**src/rtl/rv_ctrl_pkg.sv**
```systemverilog
// Shared encodings for the multi-cycle RV32 control unit: opcodes, datapath
// select codes, fault codes, FSM states and instruction classes.
package rv_ctrl_pkg;

  localparam logic [5:0] OP_R      = 6'b011001;
  localparam logic [5:0] OP_IALU   = 6'b001001;
  localparam logic [5:0] OP_LOAD   = 6'b000001;
  localparam logic [5:0] OP_STORE  = 6'b010001;
  localparam logic [5:0] OP_BRANCH = 6'b110001;
  localparam logic [5:0] OP_LUI    = 6'b011011;
  localparam logic [5:0] OP_JAL    = 6'b110111;

  localparam logic [2:0] ALU_ADD   = 3'd0;
  localparam logic [2:0] ALU_SUB   = 3'd1;
  localparam logic [2:0] ALU_AND   = 3'd2;
  localparam logic [2:0] ALU_XOR   = 3'd3;
  localparam logic [2:0] ALU_SRA   = 3'd4;
  localparam logic [2:0] ALU_SLL   = 3'd5;
  localparam logic [2:0] ALU_PASSB = 3'd6;

  localparam logic [2:0] IMM_I = 3'b000;
  localparam logic [2:0] IMM_S = 3'b001;
  localparam logic [2:0] IMM_B = 3'b010;
  localparam logic [2:0] IMM_U = 3'b011;
  localparam logic [2:0] IMM_J = 3'b100;

  localparam logic [1:0] WB_MEM = 2'b00;
  localparam logic [1:0] WB_ALU = 2'b01;
  localparam logic [1:0] WB_PC4 = 2'b10;

  localparam logic [1:0] FLT_NONE = 2'b00;
  localparam logic [1:0] FLT_ILL  = 2'b01;
  localparam logic [1:0] FLT_BUS  = 2'b10;

  typedef enum logic [2:0] {
    S_IDLE, S_FETCH, S_DECODE, S_EXEC, S_MEM, S_WB, S_TRAP
  } state_e;

  typedef enum logic [2:0] {
    C_R, C_IALU, C_LOAD, C_STORE, C_BRANCH, C_LUI, C_JAL, C_BAD
  } iclass_e;

endpackage

```
**src/rtl/rv_ctrl_decode.sv**
```systemverilog
// Combinational field decoder: maps opcode/funct3/funct7 to the per-instruction
// datapath selects and legality flags. The FSM decides when they are driven.
module rv_ctrl_decode
  import rv_ctrl_pkg::*;
#(
  parameter int OPC_W = 6
) (
  input  logic [OPC_W-1:0] opcode_i,
  input  logic [2:0]       funct3_i,
  input  logic             funct7_i,
  output iclass_e          iclass_o,
  output logic [2:0]       alu_sel_o,
  output logic [2:0]       imm_sel_o,
  output logic             bsel_o,
  output logic             asel_o,
  output logic [1:0]       wb_sel_o,
  output logic             legal_op_o,
  output logic             legal_f3_o
);

  always_comb begin
    iclass_o   = C_BAD;
    alu_sel_o  = ALU_ADD;
    imm_sel_o  = IMM_I;
    bsel_o     = 1'b0;
    asel_o     = 1'b0;
    wb_sel_o   = WB_ALU;
    legal_op_o = 1'b1;
    legal_f3_o = 1'b1;
    case (opcode_i)
      OP_R: begin
        iclass_o   = C_R;
        alu_sel_o  = funct7_i ? ALU_SUB : ALU_ADD;
        legal_op_o = (funct3_i == 3'b000);
      end
      OP_IALU: begin
        iclass_o = C_IALU;
        bsel_o   = 1'b1;
        // Only funct3 values with an ALU op are legal; the rest trap in EXEC.
        case (funct3_i)
          3'b000:  alu_sel_o = ALU_ADD;
          3'b111:  alu_sel_o = ALU_AND;
          3'b100:  alu_sel_o = ALU_XOR;
          3'b101:  alu_sel_o = ALU_SRA;
          3'b001:  alu_sel_o = ALU_SLL;
          default: legal_f3_o = 1'b0;
        endcase
      end
      OP_LOAD: begin
        iclass_o = C_LOAD;
        bsel_o   = 1'b1;
        wb_sel_o = WB_MEM;
      end
      OP_STORE: begin
        iclass_o  = C_STORE;
        bsel_o    = 1'b1;
        imm_sel_o = IMM_S;
      end
      OP_BRANCH: begin
        iclass_o  = C_BRANCH;
        asel_o    = 1'b1;
        bsel_o    = 1'b1;
        imm_sel_o = IMM_B;
      end
      OP_LUI: begin
        iclass_o  = C_LUI;
        bsel_o    = 1'b1;
        imm_sel_o = IMM_U;
        alu_sel_o = ALU_PASSB;
      end
      OP_JAL: begin
        iclass_o  = C_JAL;
        asel_o    = 1'b1;
        bsel_o    = 1'b1;
        imm_sel_o = IMM_J;
        wb_sel_o  = WB_PC4;
      end
      default: legal_op_o = 1'b0;
    endcase
  end

endmodule

```
**src/rtl/rv_multicycle_control.sv**
```systemverilog
// Multi-cycle RV32 control FSM: sequences FETCH/DECODE/EXEC/MEM/WB over a shared
// memory port with a wait-state timeout and sticky trap reporting.
//
// state  | meaning
// IDLE   | out of reset, no activity
// FETCH  | instruction request; IR/PC load on mem_ready
// DECODE | fields latched, legality checked
// EXEC   | ALU op driven; branch/jal update PC
// MEM    | load/store data access
// WB     | one-cycle register file write
// TRAP   | fault recorded, parked until reset
module rv_multicycle_control
  import rv_ctrl_pkg::*;
#(
  parameter int OPC_W       = 6,
  parameter int ALU_SEL_W   = 3,
  parameter int MEM_TIMEOUT = 16
) (
  input  logic                 clk,
  input  logic                 rst,
  input  logic [OPC_W-1:0]     opcode,
  input  logic                 funct7,
  input  logic [2:0]           funct3,
  input  logic                 BrRes,
  input  logic                 mem_ready,
  output logic                 mem_req,
  output logic                 PCWrite,
  output logic                 IRWrite,
  output logic                 PCSel,
  output logic [2:0]           ImmSel,
  output logic                 RegWEn,
  output logic                 Bsel,
  output logic                 Asel,
  output logic [ALU_SEL_W-1:0] ALUSel,
  output logic                 MemW,
  output logic [1:0]           WBSel,
  output logic                 Store_Select,
  output logic                 Load_Select,
  output logic                 busy,
  output logic [1:0]           fault
);

  localparam int WAIT_W = (MEM_TIMEOUT > 2) ? $clog2(MEM_TIMEOUT) : 1;

  state_e             state_q, state_d;
  logic [OPC_W-1:0]   opcode_q;
  logic [2:0]         funct3_q;
  logic               funct7_q;
  logic [WAIT_W-1:0]  wait_q, wait_d, wait_inc;
  logic [1:0]         fault_q, fault_d;

  logic [OPC_W-1:0]   dec_opcode;
  logic [2:0]         dec_funct3;
  logic               dec_funct7;
  iclass_e            dec_class;
  logic [2:0]         dec_alu, dec_imm;
  logic               dec_bsel, dec_asel, dec_legal_op, dec_legal_f3;
  logic [1:0]         dec_wb;
  logic               timeout_hit, drive_dp;

  // In DECODE the decoder looks at the live IR so the legality check needs no extra cycle.
  assign dec_opcode = (state_q == S_DECODE) ? opcode : opcode_q;
  assign dec_funct3 = (state_q == S_DECODE) ? funct3 : funct3_q;
  assign dec_funct7 = (state_q == S_DECODE) ? funct7 : funct7_q;

  rv_ctrl_decode #(.OPC_W(OPC_W)) u_decode (
    .opcode_i   (dec_opcode),
    .funct3_i   (dec_funct3),
    .funct7_i   (dec_funct7),
    .iclass_o   (dec_class),
    .alu_sel_o  (dec_alu),
    .imm_sel_o  (dec_imm),
    .bsel_o     (dec_bsel),
    .asel_o     (dec_asel),
    .wb_sel_o   (dec_wb),
    .legal_op_o (dec_legal_op),
    .legal_f3_o (dec_legal_f3)
  );

  assign wait_inc    = (MEM_TIMEOUT > 0) ? wait_q + 1'b1 : '0;
  assign timeout_hit = (MEM_TIMEOUT > 0) && !mem_ready &&
                       (wait_q == WAIT_W'(MEM_TIMEOUT - 1));

  always_comb begin
    state_d      = state_q;
    wait_d       = '0;
    fault_d      = fault_q;
    drive_dp     = 1'b0;
    mem_req      = 1'b0;
    PCWrite      = 1'b0;
    IRWrite      = 1'b0;
    PCSel        = 1'b0;
    RegWEn       = 1'b0;
    MemW         = 1'b0;
    WBSel        = 2'b00;
    Store_Select = 1'b0;
    Load_Select  = 1'b0;
    busy         = 1'b0;
    case (state_q)
      S_IDLE: state_d = S_FETCH;
      S_FETCH: begin
        busy    = 1'b1;
        mem_req = 1'b1;
        if (mem_ready) begin
          IRWrite = 1'b1;
          PCWrite = 1'b1;
          state_d = S_DECODE;
        end else if (timeout_hit) begin
          state_d = S_TRAP;
          fault_d = FLT_BUS;
        end else begin
          wait_d = wait_inc;
        end
      end
      S_DECODE: begin
        busy = 1'b1;
        if (!dec_legal_op) begin
          state_d = S_TRAP;
          fault_d = FLT_ILL;
        end else begin
          state_d = S_EXEC;
        end
      end
      S_EXEC: begin
        busy = 1'b1;
        if (!dec_legal_f3) begin
          state_d = S_TRAP;
          fault_d = FLT_ILL;
        end else begin
          drive_dp = 1'b1;
          case (dec_class)
            C_BRANCH: begin
              PCWrite = BrRes;
              PCSel   = 1'b1;
              state_d = S_FETCH;
            end
            C_JAL: begin
              PCWrite = 1'b1;
              PCSel   = 1'b1;
              state_d = S_WB;
            end
            C_LOAD, C_STORE: state_d = S_MEM;
            default:         state_d = S_WB;
          endcase
        end
      end
      S_MEM: begin
        busy         = 1'b1;
        mem_req      = 1'b1;
        drive_dp     = 1'b1;
        Store_Select = (funct3_q == 3'b000);
        Load_Select  = (funct3_q == 3'b100);
        MemW         = (dec_class == C_STORE);
        if (mem_ready) begin
          state_d = (dec_class == C_STORE) ? S_FETCH : S_WB;
        end else if (timeout_hit) begin
          state_d = S_TRAP;
          fault_d = FLT_BUS;
        end else begin
          wait_d = wait_inc;
        end
      end
      S_WB: begin
        busy     = 1'b1;
        drive_dp = 1'b1;
        RegWEn   = 1'b1;
        WBSel    = dec_wb;
        state_d  = S_FETCH;
      end
      S_TRAP:  ;
      default: state_d = S_IDLE;
    endcase
  end

  // ALU operand/op selects stay valid from EXEC through WB for the result path.
  assign ALUSel = drive_dp ? ALU_SEL_W'(dec_alu) : '0;
  assign ImmSel = drive_dp ? dec_imm : 3'b000;
  assign Bsel   = drive_dp & dec_bsel;
  assign Asel   = drive_dp & dec_asel;
  assign fault  = fault_q;

  always_ff @(posedge clk or posedge rst) begin
    if (rst) begin
      state_q  <= S_IDLE;
      opcode_q <= '0;
      funct3_q <= '0;
      funct7_q <= 1'b0;
      wait_q   <= '0;
      fault_q  <= FLT_NONE;
    end else begin
      state_q <= state_d;
      wait_q  <= wait_d;
      fault_q <= fault_d;
      if (state_q == S_DECODE) begin
        opcode_q <= opcode;
        funct3_q <= funct3;
        funct7_q <= funct7;
      end
    end
  end

endmodule

```
**config.mk**
```make
export PLATFORM = asap7
export DESIGN_NAME = rv_multicycle_control
export DESIGN_NICKNAME = d
export VERILOG_FILES = /design/src/rtl/rv_ctrl_pkg.sv /design/src/rtl/rv_ctrl_decode.sv /design/src/rtl/rv_multicycle_control.sv
export SDC_FILE = /design/constraint.sdc
export NUM_CORES = 1
export LEC_CHECK = 0
export ABC_CLOCK_PERIOD_IN_PS = 1090
export BUFFER_PORTS_ARGS = -buffer_cell BUFx2_ASAP7_75t_R
export CAP_MARGIN = 20
export CORE_UTILIZATION = 60
export CORNER = TC
export CTS_CLUSTER_SIZE = 14
export DETAILED_ROUTE_END_ITERATION = 10
export HOLD_SLACK_MARGIN = 6.0
export PLACE_DENSITY_LB_ADDON = 0.12
export SLEW_MARGIN = 10
export SYNTH_ARGS = -nofsm -noshare
export SYNTH_HDL_FRONTEND = slang
export SYNTH_HIERARCHICAL = 1
export SYNTH_MINIMUM_KEEP_SIZE = 0
export SYNTH_SLANG_ARGS = --single-unit
```
**constraint.sdc**
```tcl
# times in ps, capacitances in fF
create_clock -name clk -period 1090 [get_ports clk]
set_input_delay 109 -clock clk [delete_from_list [all_inputs] [get_ports clk]]
set_output_delay 109 -clock clk [all_outputs]
set_load 1 [all_outputs]
```
==> impl_results.md, run 1 <==
* Outcome: completed
* M2 WL at about 140 um
* Commonest non-fill, non-tap cell in the layout: BUFx2
* Final period util at 0.668
* Pre-antenna DRT Iters at 2
* Crit-path max cell delay at approximately 110 ps
* Layout fillers at ~180
* Overall Global Routing Usage at 0.0848
* Site Rows at 21
* Pin count of the biggest net entering global routing at 21
* DRC Markers at 0
* CP dominant cell by count: AND3x1
* Iteration-0 DRC Markers at 31
* H-tree lvl count at 1
* Peak supply drop at 1770 uV
* WP data required at between 900 and 1000 ps
* Multi-input gate area at 12.6 sq um
* Post-synthesis cell count at 172
* Critical path origin: state_q[1]
* Overall Power at about 170 uW
* Worst hold path endpoint: fault[1]
* Number of synthesized register bits at 19
* Clk slew on worst S/H paths at roughly 36 ps
* Max_slew headroom at 0.477
* Worst R2R End: fault[0]
* Initial Util at 0.643
* M4 wire len at around 29 um
* Full die area at 64.1 sq um
* Worst slew pin tran at ~170 ps
* Crit-path slowest cell: DFFASRHQNx1
* CP bufs+invs at 3
* Mean Syn Cell Area at roughly 0.13 sq um
* Crit-path max FO at 20
* CTS tree: done
* Max clock buf depth at 2
* Die height at around 8.0 um
* Grt ovf at 0
* Via count at 1,720
* Hold Path Cell Cnt at 1
* Vias in the first global route at roughly 1,700
* Most frequent cells in the layout: BUFx2, AO21x1, AND2x2
* CP delay by family, top: simple AND/OR/NAND/NOR gates
* Total negative slack at 0 ps
* CP Class: flip-flop to output pin
* Critical path depth at 12
* Setup crit end kind: output pin
* Worst Hold Class: flip-flop to flip-flop
* IO Pins at 35
* WL/cell at between 1.5 and 2 um
* Diode count at 0
* Fin crit period at approximately 730 ps
* PwrDens at between 6000 and 7000 nW/um^2
* Yosys warning count at 33
* Post-synth ARST share at 1.00
* Worst Clk Skew at between 4 and 5 ps
* Sequential area share after synthesis at 0.332
* Total CTS buffers at 3
* Layout cell share with drive strength beyond 1 at 0.385
* Distinct cells, synth at 37
* Worst reg2reg setup slack at 485 ps
* Reg area at 7.20 sq um
* Remaining antenna violation count after routing at 0
* Cell leakage power at roughly 19 nW
* Final hold vios at 0
* Final WL at 428 um
* Final Setup Violations at 0
* Unrepaired setup endpoints after global routing: no
* Worst EP arrival at 619 ps
* Crit Reg-Reg Startpoint: state_q[1]
* Die width at approximately 8 um
* CP Launch Type: flip-flop
* Post_cts resized at 0
* CP cell instances: INVx1 > AND3x1 > NOR2x1 > AO21x1 > NOR3x1 > AND4x1 > AND3x1 > INVx1 > AND3x1 > OR2x2 > AND2x2 > BUFx2
* Nets at 233
* Fin. max-slew vios at 0
* Achievable frequency at between 1000 and 1500 MHz
* Min-delay src: fault[1]
* Postcts setup bufs at 0
* First-pass GRT wire length at approximately 740 um
* Area growth, synth to finish at 17.4%
* Clk sink count at 19
* DR WL M3 at between 200 and 250 um
* Root buf cell: BUFx2
* Port buffer count at 34
* Mapped Area at ~22 sq um
* Routed vias/inst at ~6.6
* Reg2reg path depth at 12
* Std-Cell Core Area at roughly 34 sq um
* Final GP Congestion at 0.512
* Cts hold-fix bufs at 0
* Latest clock arrival within the worst-skew pair at around 48 ps
* Highest routed layer: M5
* Max Cap Violations at 0
* Most used DFF post-synth: DFFASRHQNx1
* Post-DP HPWL at around 340 um
==> per-stage QoR <==
stage / util / worst slack, ps / instance area [sq um] / cells / hold WS, ps
2_1_floorplan: - / 585 / 22.5 / 190 / 56.1
3_3_place_gp: 0.746 / 438 / 25.1 / 256 / 57.9
3_5_place_dp: 0.746 / 427 / 25.1 / 256 / 60.3
4_1_cts: 0.755 / 366 / 25.4 / 260 / 58.0
5_1_grt: 0.755 / 340 / 25.4 / 260 / 60.2
6_report: 0.755 / 362 / 25.4 / 260 / 56.8
==> cells in the mapped netlist (3+ instances only) <==
cell         count  share of area
AND5x1           3          0.016
AND4x1           4          0.019
OA211x2          4          0.022
INVx1           16          0.032
OAI21x1          4          0.022
AND2x2          20          0.081
BUFx4f           3          0.016
BUFx2            4          0.013
DFFASRHQNx1     19           0.33
OR3x1            4          0.016
OR2x2            3          0.012
AO21x1          20          0.081
AND3x1          13          0.052
NOR2x1          13          0.052
XOR2x2           3          0.022
NAND2x1         11          0.044
==> registers in the layout, indices dropped and copies added, names as in the netlist <==
| register | cells |
|---|---|
| funct7_q | 1 |
| fault | 2 |
| wait_q | 4 |
| state_q | 3 |
| opcode_q | 6 |
| funct3_q | 3 |
==> where the power goes <==
group	leakage (nW)	internal (mW)	switching [mW]
clock network	0.307	0.00331	0.00702
registers	3.16	0.0313	0.0108
logic	15.3	0.0511	0.0619
==> area by class of cell <==
cell class                 instances  share of cell area
sequential                        19               0.283
timing repair buffer              34              0.0974
inverter                          18              0.0321
tie                               19              0.0327
tap                               42              0.0481
clock inverter                     1             0.00344
multi-input combinational        124               0.495
clock buffer                       3             0.00860
==> layer usage <==
metal	vias up	track usage
M1	664	-
M2	915	0.160
M3	116	0.201
M4	25	0.0182
M5	0	0.0296
M6	0	0
M7	-	0
==> logic make-up (layout without fill, tap and decap cells) <==
| logic type | count (synthesis) | after routing | share of synthesized area |
|---|---|---|---|
| AOI/OAI and AO/OA | 39 | 39 | 0.189 |
| xor gates and xnor gates | 5 | 5 | 0.0370 |
| and+or+nand+nor | 80 | 80 | 0.355 |
| DFF | 19 | 19 | 0.332 |
| other | 1 | 19 | 0.00202 |
| buffers and inverters | 28 | 56 | 0.0848 |
==> worst max path at each step <==
stage | end | slack [ps]
global placement | ALUSel[0] | 438
finish | ALUSel[1] | 362
global route | Asel | 340
floorplan | ALUSel[0] | 585
detailed placement | ALUSel[0] | 427
CTS | ALUSel[0] | 366
(Power assumes the default switching activity.)
==> inputs of run 2 (changes only) <==
--- a/config.mk
+++ b/config.mk
@@ -5,10 +5,11 @@
 export SDC_FILE = /design/constraint.sdc
 export NUM_CORES = 1
 export LEC_CHECK = 0
-export ABC_CLOCK_PERIOD_IN_PS = 1090
+export ABC_AREA = 1
+export ABC_CLOCK_PERIOD_IN_PS = 630
 export BUFFER_PORTS_ARGS = -buffer_cell BUFx2_ASAP7_75t_R
 export CAP_MARGIN = 20
-export CORE_UTILIZATION = 60
+export CORE_UTILIZATION = 52
 export CORNER = TC
 export CTS_CLUSTER_SIZE = 14
 export DETAILED_ROUTE_END_ITERATION = 10
==> constraint.sdc (replaced) <==
# times in ps, capacitances in fF
create_clock -name clk -period 630 [get_ports clk]
set_input_delay 63 -clock clk [delete_from_list [all_inputs] [get_ports clk]]
set_output_delay 63 -clock clk [all_outputs]
set_load 1 [all_outputs]
==> run 2 against run 1 <==
Compared with the run above: first-iteration DRC count up 94%; clock power up 69%; final area up 21%; clock-buffer cell count up 1; critical path type unchanged; sequential cell count unchanged; synthesized area up 23%; sequential share of layout area down 5.0 points; global-route usage down 1.4 points; sequential power up 46%; synthesized cell count up 28%; setup slack worse by 280 ps; wire length up 6.5%.
==> impl_results.md, run 2 <==
* Outcome: completed
* Routing usage on M3 at 0.155
* Most frequent cells after synthesis: NOR2x1, INVx1, NAND2x1
* Post-layout util at 0.622
* Post-DP HPWL at a little under 400 um
* Final hold vios at 0
* Remaining antenna violation count after routing at 0
* Pin count of the biggest net entering global routing at 22
* Latest clock arrival within the worst-skew pair at 46 ps
* Cells after DPL at ~320
* Final WL at between 400 and 500 um
* Distinct cells, synth at 29
* Main combinational cell family by area after synthesis: simple AND/OR/NAND/NOR gates
* Max_slew headroom at 0.494
* Post-layout instance count excluding filler cells at roughly 330
* Busiest grt layer: M3
* Layout fillers at 300
* Count leader, synth: NOR2x1
* Layout cell share with drive strength beyond 1 at 0.310
* Post-synth top area cell: DFFASRHQNx1
* Mapped Area at around 27 sq um
* Max clock buf depth at 2
* Std-Cell Core Area at 49.7 sq um
* Peak supply drop at 1840 uV
* Adder-Cell Fraction of Synth Area at 0
* Final period util at 0.873
* IO Pins at 35
* Worst Hold Class: input pin to flip-flop
* Die height at 9.15 um
* Worst EP arrival at 487 ps
* First-pass GRT wire length at 794 um
* Full die area at 83.6 sq um
* Clk sink count at 19
* Worst slew pin tran at 162 ps
* Fin. max-slew vios at 0
* Largest register FFs at 6
* M2 Use GR at 0.146
* Max Cap Violations at 0
* Postcts setup bufs at 0
* Die width at 9.15 um
* Root buf cell: BUFx2
* Top-area cell type share of the netlist area at 0.271
* Post-synthesis cell count at approximately 220
* XOR/XNOR share of the synthesized area at 0
* Final Setup Violations at 0
* Setup crit end kind: output pin
* Iteration-0 DRC Markers at 60
* Simple-Gate Fraction of Synth Area at 0.483
* Crit-path max FO at 21
* Vias in the first global route at ~1,800
* Site Rows at 26
* Fin crit period at 550 ps
* Overall Global Routing Usage at 0.0709
* Commonest non-fill, non-tap cell in the layout: BUFx2
* Top post-synthesis cells by area: DFFASRHQNx1, NOR2x1, NAND2x1, AO21x1, NAND2x2
* PwrDens at roughly 10,000 nW/um^2
* Worst Clk Skew at 3.70 ps
* CP Class: flip-flop to output pin
* Most frequent cells in the layout: BUFx2, NOR2x1, INVx1, NAND2x1
* Reg2reg path depth at 16
* Pre-antenna DRT Iters at 2
* Cell leakage power at 22.8 nW
* Largest regs: opcode_q x6, wait_q x4
* WP data required at about 570 ps
* CTS tree: done
* Initial Util at 0.535
* Cts hold-fix bufs at 0
* Area growth, synth to finish at 16.3%
* Total negative slack at 0 ps
* Unrepaired setup endpoints after global routing: no
* Routed vias/inst at approximately 5.6
* Port buffer count at 34
* Total CTS buffers at 3
* Compound-cell area share of the yosys netlist at 0.121
* Via count at between 1,500 and 2,000
* H-tree lvl count at 1
* Grt ovf at 0
* Sequential area share after synthesis at 0.271
* Final GP Congestion at between 0.5 and 0.6
* Post_cts resized at 0
* WL/cell at around 1.4 um
* Most used DFF post-synth: DFFASRHQNx1
* Yosys warning count at 33
* Largest reg by FF count: opcode_q
* Clk slew on worst S/H paths at between 30 and 40 ps
* Diode count at 0
* Nets at 289
* Hold Path Cell Cnt at 2
* Global Route M4 Usage at 0.0225
* CP Launch Type: flip-flop
* Achievable frequency at between 1500 and 2000 MHz
* Post-synth ARST share at 1.00
* DRC Markers at 0
* Number of synthesized register bits at 19
* Mean Syn Cell Area at approximately 0.12 sq um
run 2: layout make-up:
type / instances / area, sq um / area share
multi-input cells: 152 / 16.0 / 0.519
flip-flops and latches: 19 / 7.20 / 0.233
repair buffers: 37 / 2.74 / 0.0888
inverters: 43 / 2.26 / 0.0732
well taps: 52 / 1.52 / 0.0491
tie cells: 19 / 0.831 / 0.0269
clock buffers: 4 / 0.292 / 0.00945
run 2: per-layer routing:
layer | up-vias | wire length [um]
M1 | 758 | -
M5 | 0 | 16
M2 | 961 | 164
M3 | 75 | 249
M7 | - | 0
M4 | 28 | 27
M6 | 0 | 0
run 2: logic make-up (layout without fill, tap and decap cells):
logic type / after synthesis / count (layout)
and+or+nand+nor: 120 / 120
buffers and inverters: 49 / 84
AOI/OAI and AO/OA: 32 / 32
DFF: 19 / 19
other: 1 / 19
run 2: critical path, cell delays in order (launching register included):
cell and delay, ps:
DFFASRHQNx1 61, BUFx3 36, NOR2x2 50, NOR2x1 23
AO21x1 47, NAND2x2 25, NOR2x2 18, NAND2x2 27
INVx4 15, AOI21x1 17, OAI21x1 13, INVx1 13
AND3x1 29, AND2x2 24, AO21x2 19, BUFx2 18
run 2: power breakdown:
group / total, mW / leakage, nW / internal (mW) / switching [mW]
combinational: 0.232 / 19.5 / 0.0830 / 0.149
clock: 0.0174 / 0.273 / 0.00649 / 0.0109
sequential: 0.0617 / 3.11 / 0.0530 / 0.00874
total: 0.311 / 22.8 / 0.142 / 0.168
run 2: through the flow:
step / worst slack, ps / hold slack (ps) / total power, mW / area, sq um
6_report: 80.0 / 36.0 / 0.311 / 30.9
5_1_grt: 58.1 / 35.6 / 0.325 / 30.9
4_1_cts: 77.7 / 35.1 / 0.313 / 30.9
3_5_place_dp: 135 / 65.3 / 0.296 / 30.6
3_3_place_gp: 142 / 65.0 / 0.294 / 30.6
2_1_floorplan: 164 / 66.8 / 0.277 / 27.3
run 2: path summary, 6_finish.rpt:
kind	to	start	slack (ps)
min in group asynchronous	opcode_q[5]	rst	51
max in group asynchronous	state_q[1]	rst	549
worst max-delay path	PCWrite	state_q[1]	80
worst min register to register	fault[1]	fault[1]	63
worst min-delay path	funct3_q[2]	funct3[2]	36
worst max register to register	fault[0]	state_q[1]	170
==> inputs of run 3 (changes only) <==
--- a/config.mk
+++ b/config.mk
@@ -9,7 +9,10 @@
 export ABC_CLOCK_PERIOD_IN_PS = 630
 export BUFFER_PORTS_ARGS = -buffer_cell BUFx2_ASAP7_75t_R
 export CAP_MARGIN = 20
-export CORE_UTILIZATION = 52
+export CELL_PAD_IN_SITES_DETAIL_PLACEMENT = 2
+export CELL_PAD_IN_SITES_GLOBAL_PLACEMENT = 2
+export CORE_ASPECT_RATIO = 1.1
+export CORE_UTILIZATION = 33
 export CORNER = TC
 export CTS_CLUSTER_SIZE = 14
 export DETAILED_ROUTE_END_ITERATION = 10
==> run 3 against run 2 <==
Compared with the run above: sequential power rose by 1%; clock-buffer cell count did not move; die area rose by 44%; setup slack gained 4.1 ps; critical path depth grew 1; register-to-register slack is essentially flat; largest power group unchanged.
==> impl_results.md, run 3 (synthesis gave the netlist of run 2 again) <==
* Fin. max-slew vios at 0
* Post-DP HPWL at between 400 and 500 um
* PwrDens at approximately 10000 nW/um^2
* Crit-path slowest cell: DFFASRHQNx1
* Post_cts resized at 0
* Pin count of the biggest net entering global routing at 22
* Most frequent cells in the layout: BUFx2, NOR2x1, INVx1, NAND2x1
* Cell leakage power at 22.8 nW
* Largest reg by FF count: opcode_q
* Postcts setup bufs at 0
* Commonest non-fill, non-tap cell in the layout: BUFx2
* CP cell instances: NAND2x2 > NOR2x2 > NOR2x1 > AO21x1 > INVx2 > NAND2x1 > NOR2x2 > NAND2x2 > INVx4 > AOI21x1 > OAI21x1 > INVx1 > AND3x1 > AND2x2 > AO21x2 > BUFx2
* Fin crit period at between 500 and 600 ps
* Die height at between 10 and 15 um
* CTS tree: done
* Die width at roughly 11 um
* Overall Global Routing Usage at 0.0591
* Layout cell share with drive strength beyond 1 at 0.310
* Full die area at around 120 sq um
* CP delay by family, top: simple AND/OR/NAND/NOR gates
* Outcome: completed
* Std-Cell Core Area at just under 80 sq um
* Worst Clk Skew at approximately 4.2 ps
* CP Launch Type: flip-flop
* Iteration-0 DRC Markers at 29
* Layout fillers at between 500 and 600
* Achievable frequency at around 1800 MHz
* CP Class: flip-flop to output pin
* Max clock buf depth at 2
* Final hold vios at 0
* Clk slew on worst S/H paths at 34 ps
* Nets at around 290
* Unrepaired setup endpoints after global routing: no
* Crit-path max FO at 21
* Latest clock arrival within the worst-skew pair at 46 ps
* Total negative slack at 0 ps
* Peak supply drop at 1810 uV
* Setup crit end kind: output pin
* Via count at roughly 1,800
* Port buffer count at 34
* Final period util at 0.867
* Remaining antenna violation count after routing at 0
* Worst EP arrival at between 400 and 500 ps
* DRC Markers at 0
* WP data required at 567 ps
* Pre-antenna DRT Iters at 2
* Initial Util at 0.341
* Total CTS buffers at 3
* Cts hold-fix bufs at 0
* Largest regs: opcode_q x6, wait_q x4
* Hold Slack at ~35 ps
* Max_slew headroom at 0.470
* Final Setup Violations at 0
* First-pass GRT wire length at 938 um
* Worst Hold Class: input pin to flip-flop
* Grt ovf at 0
* Diode count at 0
* IO Pins at 35
* Max Cap Violations at 0
* Crit-path max cell delay at a little under 80 ps
* Area growth, synth to finish at 18.0%
* Routed vias/inst at 5.34
* Worst slew pin tran at around 170 ps
* Final GP Congestion at roughly 0.56
* Vias in the first global route at about 2,000
* WL/cell at approximately 1.6 um
* Clk sink count at 19
* Site Rows at 34
* Final WL at approximately 540 um
* H-tree lvl count at 1
* CP bufs+invs at 4
* Root buf cell: BUFx2
* Largest register FFs at 6
run 3: cell counts in the layout (fill, tap and decap cells not counted):
No cell type changed its count.
run 3: per-stage QoR:
stage	utilization	cell area, sq um	power (mW)	instances	worst slack, ps
after floorplan	-	27.3	0.277	239	164
after global placement	0.399	31.0	0.298	338	143
after detailed placement	0.399	31.0	0.300	338	140
after CTS	0.403	31.3	0.318	342	81.0
after global routing	0.403	31.3	0.330	342	60.3
final	0.403	31.3	0.313	342	84.1
run 3: path summary, 6_finish.rpt:
check | depth (start not counted) | to | slack [ps] | startpoint
min reg2reg | 3 | fault[1] | 63 | fault[1]
max | 16 | PCWrite | 84 | state_q[2]
min | 2 | funct3_q[2] | 35 | funct3[2]
max in group asynchronous | 2 | funct3_q[0] | 547 | rst
max reg2reg | 16 | fault[0] | 170 | state_q[2]
min in group asynchronous | 2 | opcode_q[1] | 52 | rst
run 3: cell type report:
cell class | count | area [sq um] | share of cell area
Clock buffer | 4 | 0.292 | 0.00931
Inverter | 43 | 2.26 | 0.0721
Multi-Input combinational cell | 152 | 16.0 | 0.511
Sequential cell | 19 | 7.20 | 0.230
Tap cell | 68 | 1.98 | 0.0633
Tie cell | 19 | 0.831 | 0.0265
Timing Repair Buffer | 37 | 2.74 | 0.0875
run 3: power by group:
| part | total, mW | internal (mW) | switching, mW | leakage [nW] |
|---|---|---|---|---|
| clock | 0.0177 | 0.00649 | 0.0112 | 0.273 |
| combinational | 0.233 | 0.0831 | 0.150 | 19.5 |
| sequential | 0.0626 | 0.0530 | 0.00960 | 3.11 |
| total | 0.313 | 0.143 | 0.171 | 22.8 |
run 3: routing by layer:
metal / up-vias / part of all wire / GRT usage / wire [um]
M7: - / 0 / 0 / 0
M2: 991 / 0.36 / 0.117 / 198
M6: 0 / 0 / 0 / 0
M1: 759 / - / - / -
M3: 50 / 0.56 / 0.138 / 305
M4: 27 / 0.042 / 0.0185 / 23
M5: 0 / 0.029 / 0.00915 / 16
run 3: worst register-to-register path, delay by kind of cell (launching register included):
kind / cells / stage delay [ps]
AND/OR/NAND/NOR: 12 / 281
flip-flops: 1 / 77
AO/OA/AOI/OAI: 2 / 56
buffers and inverters: 2 / 33
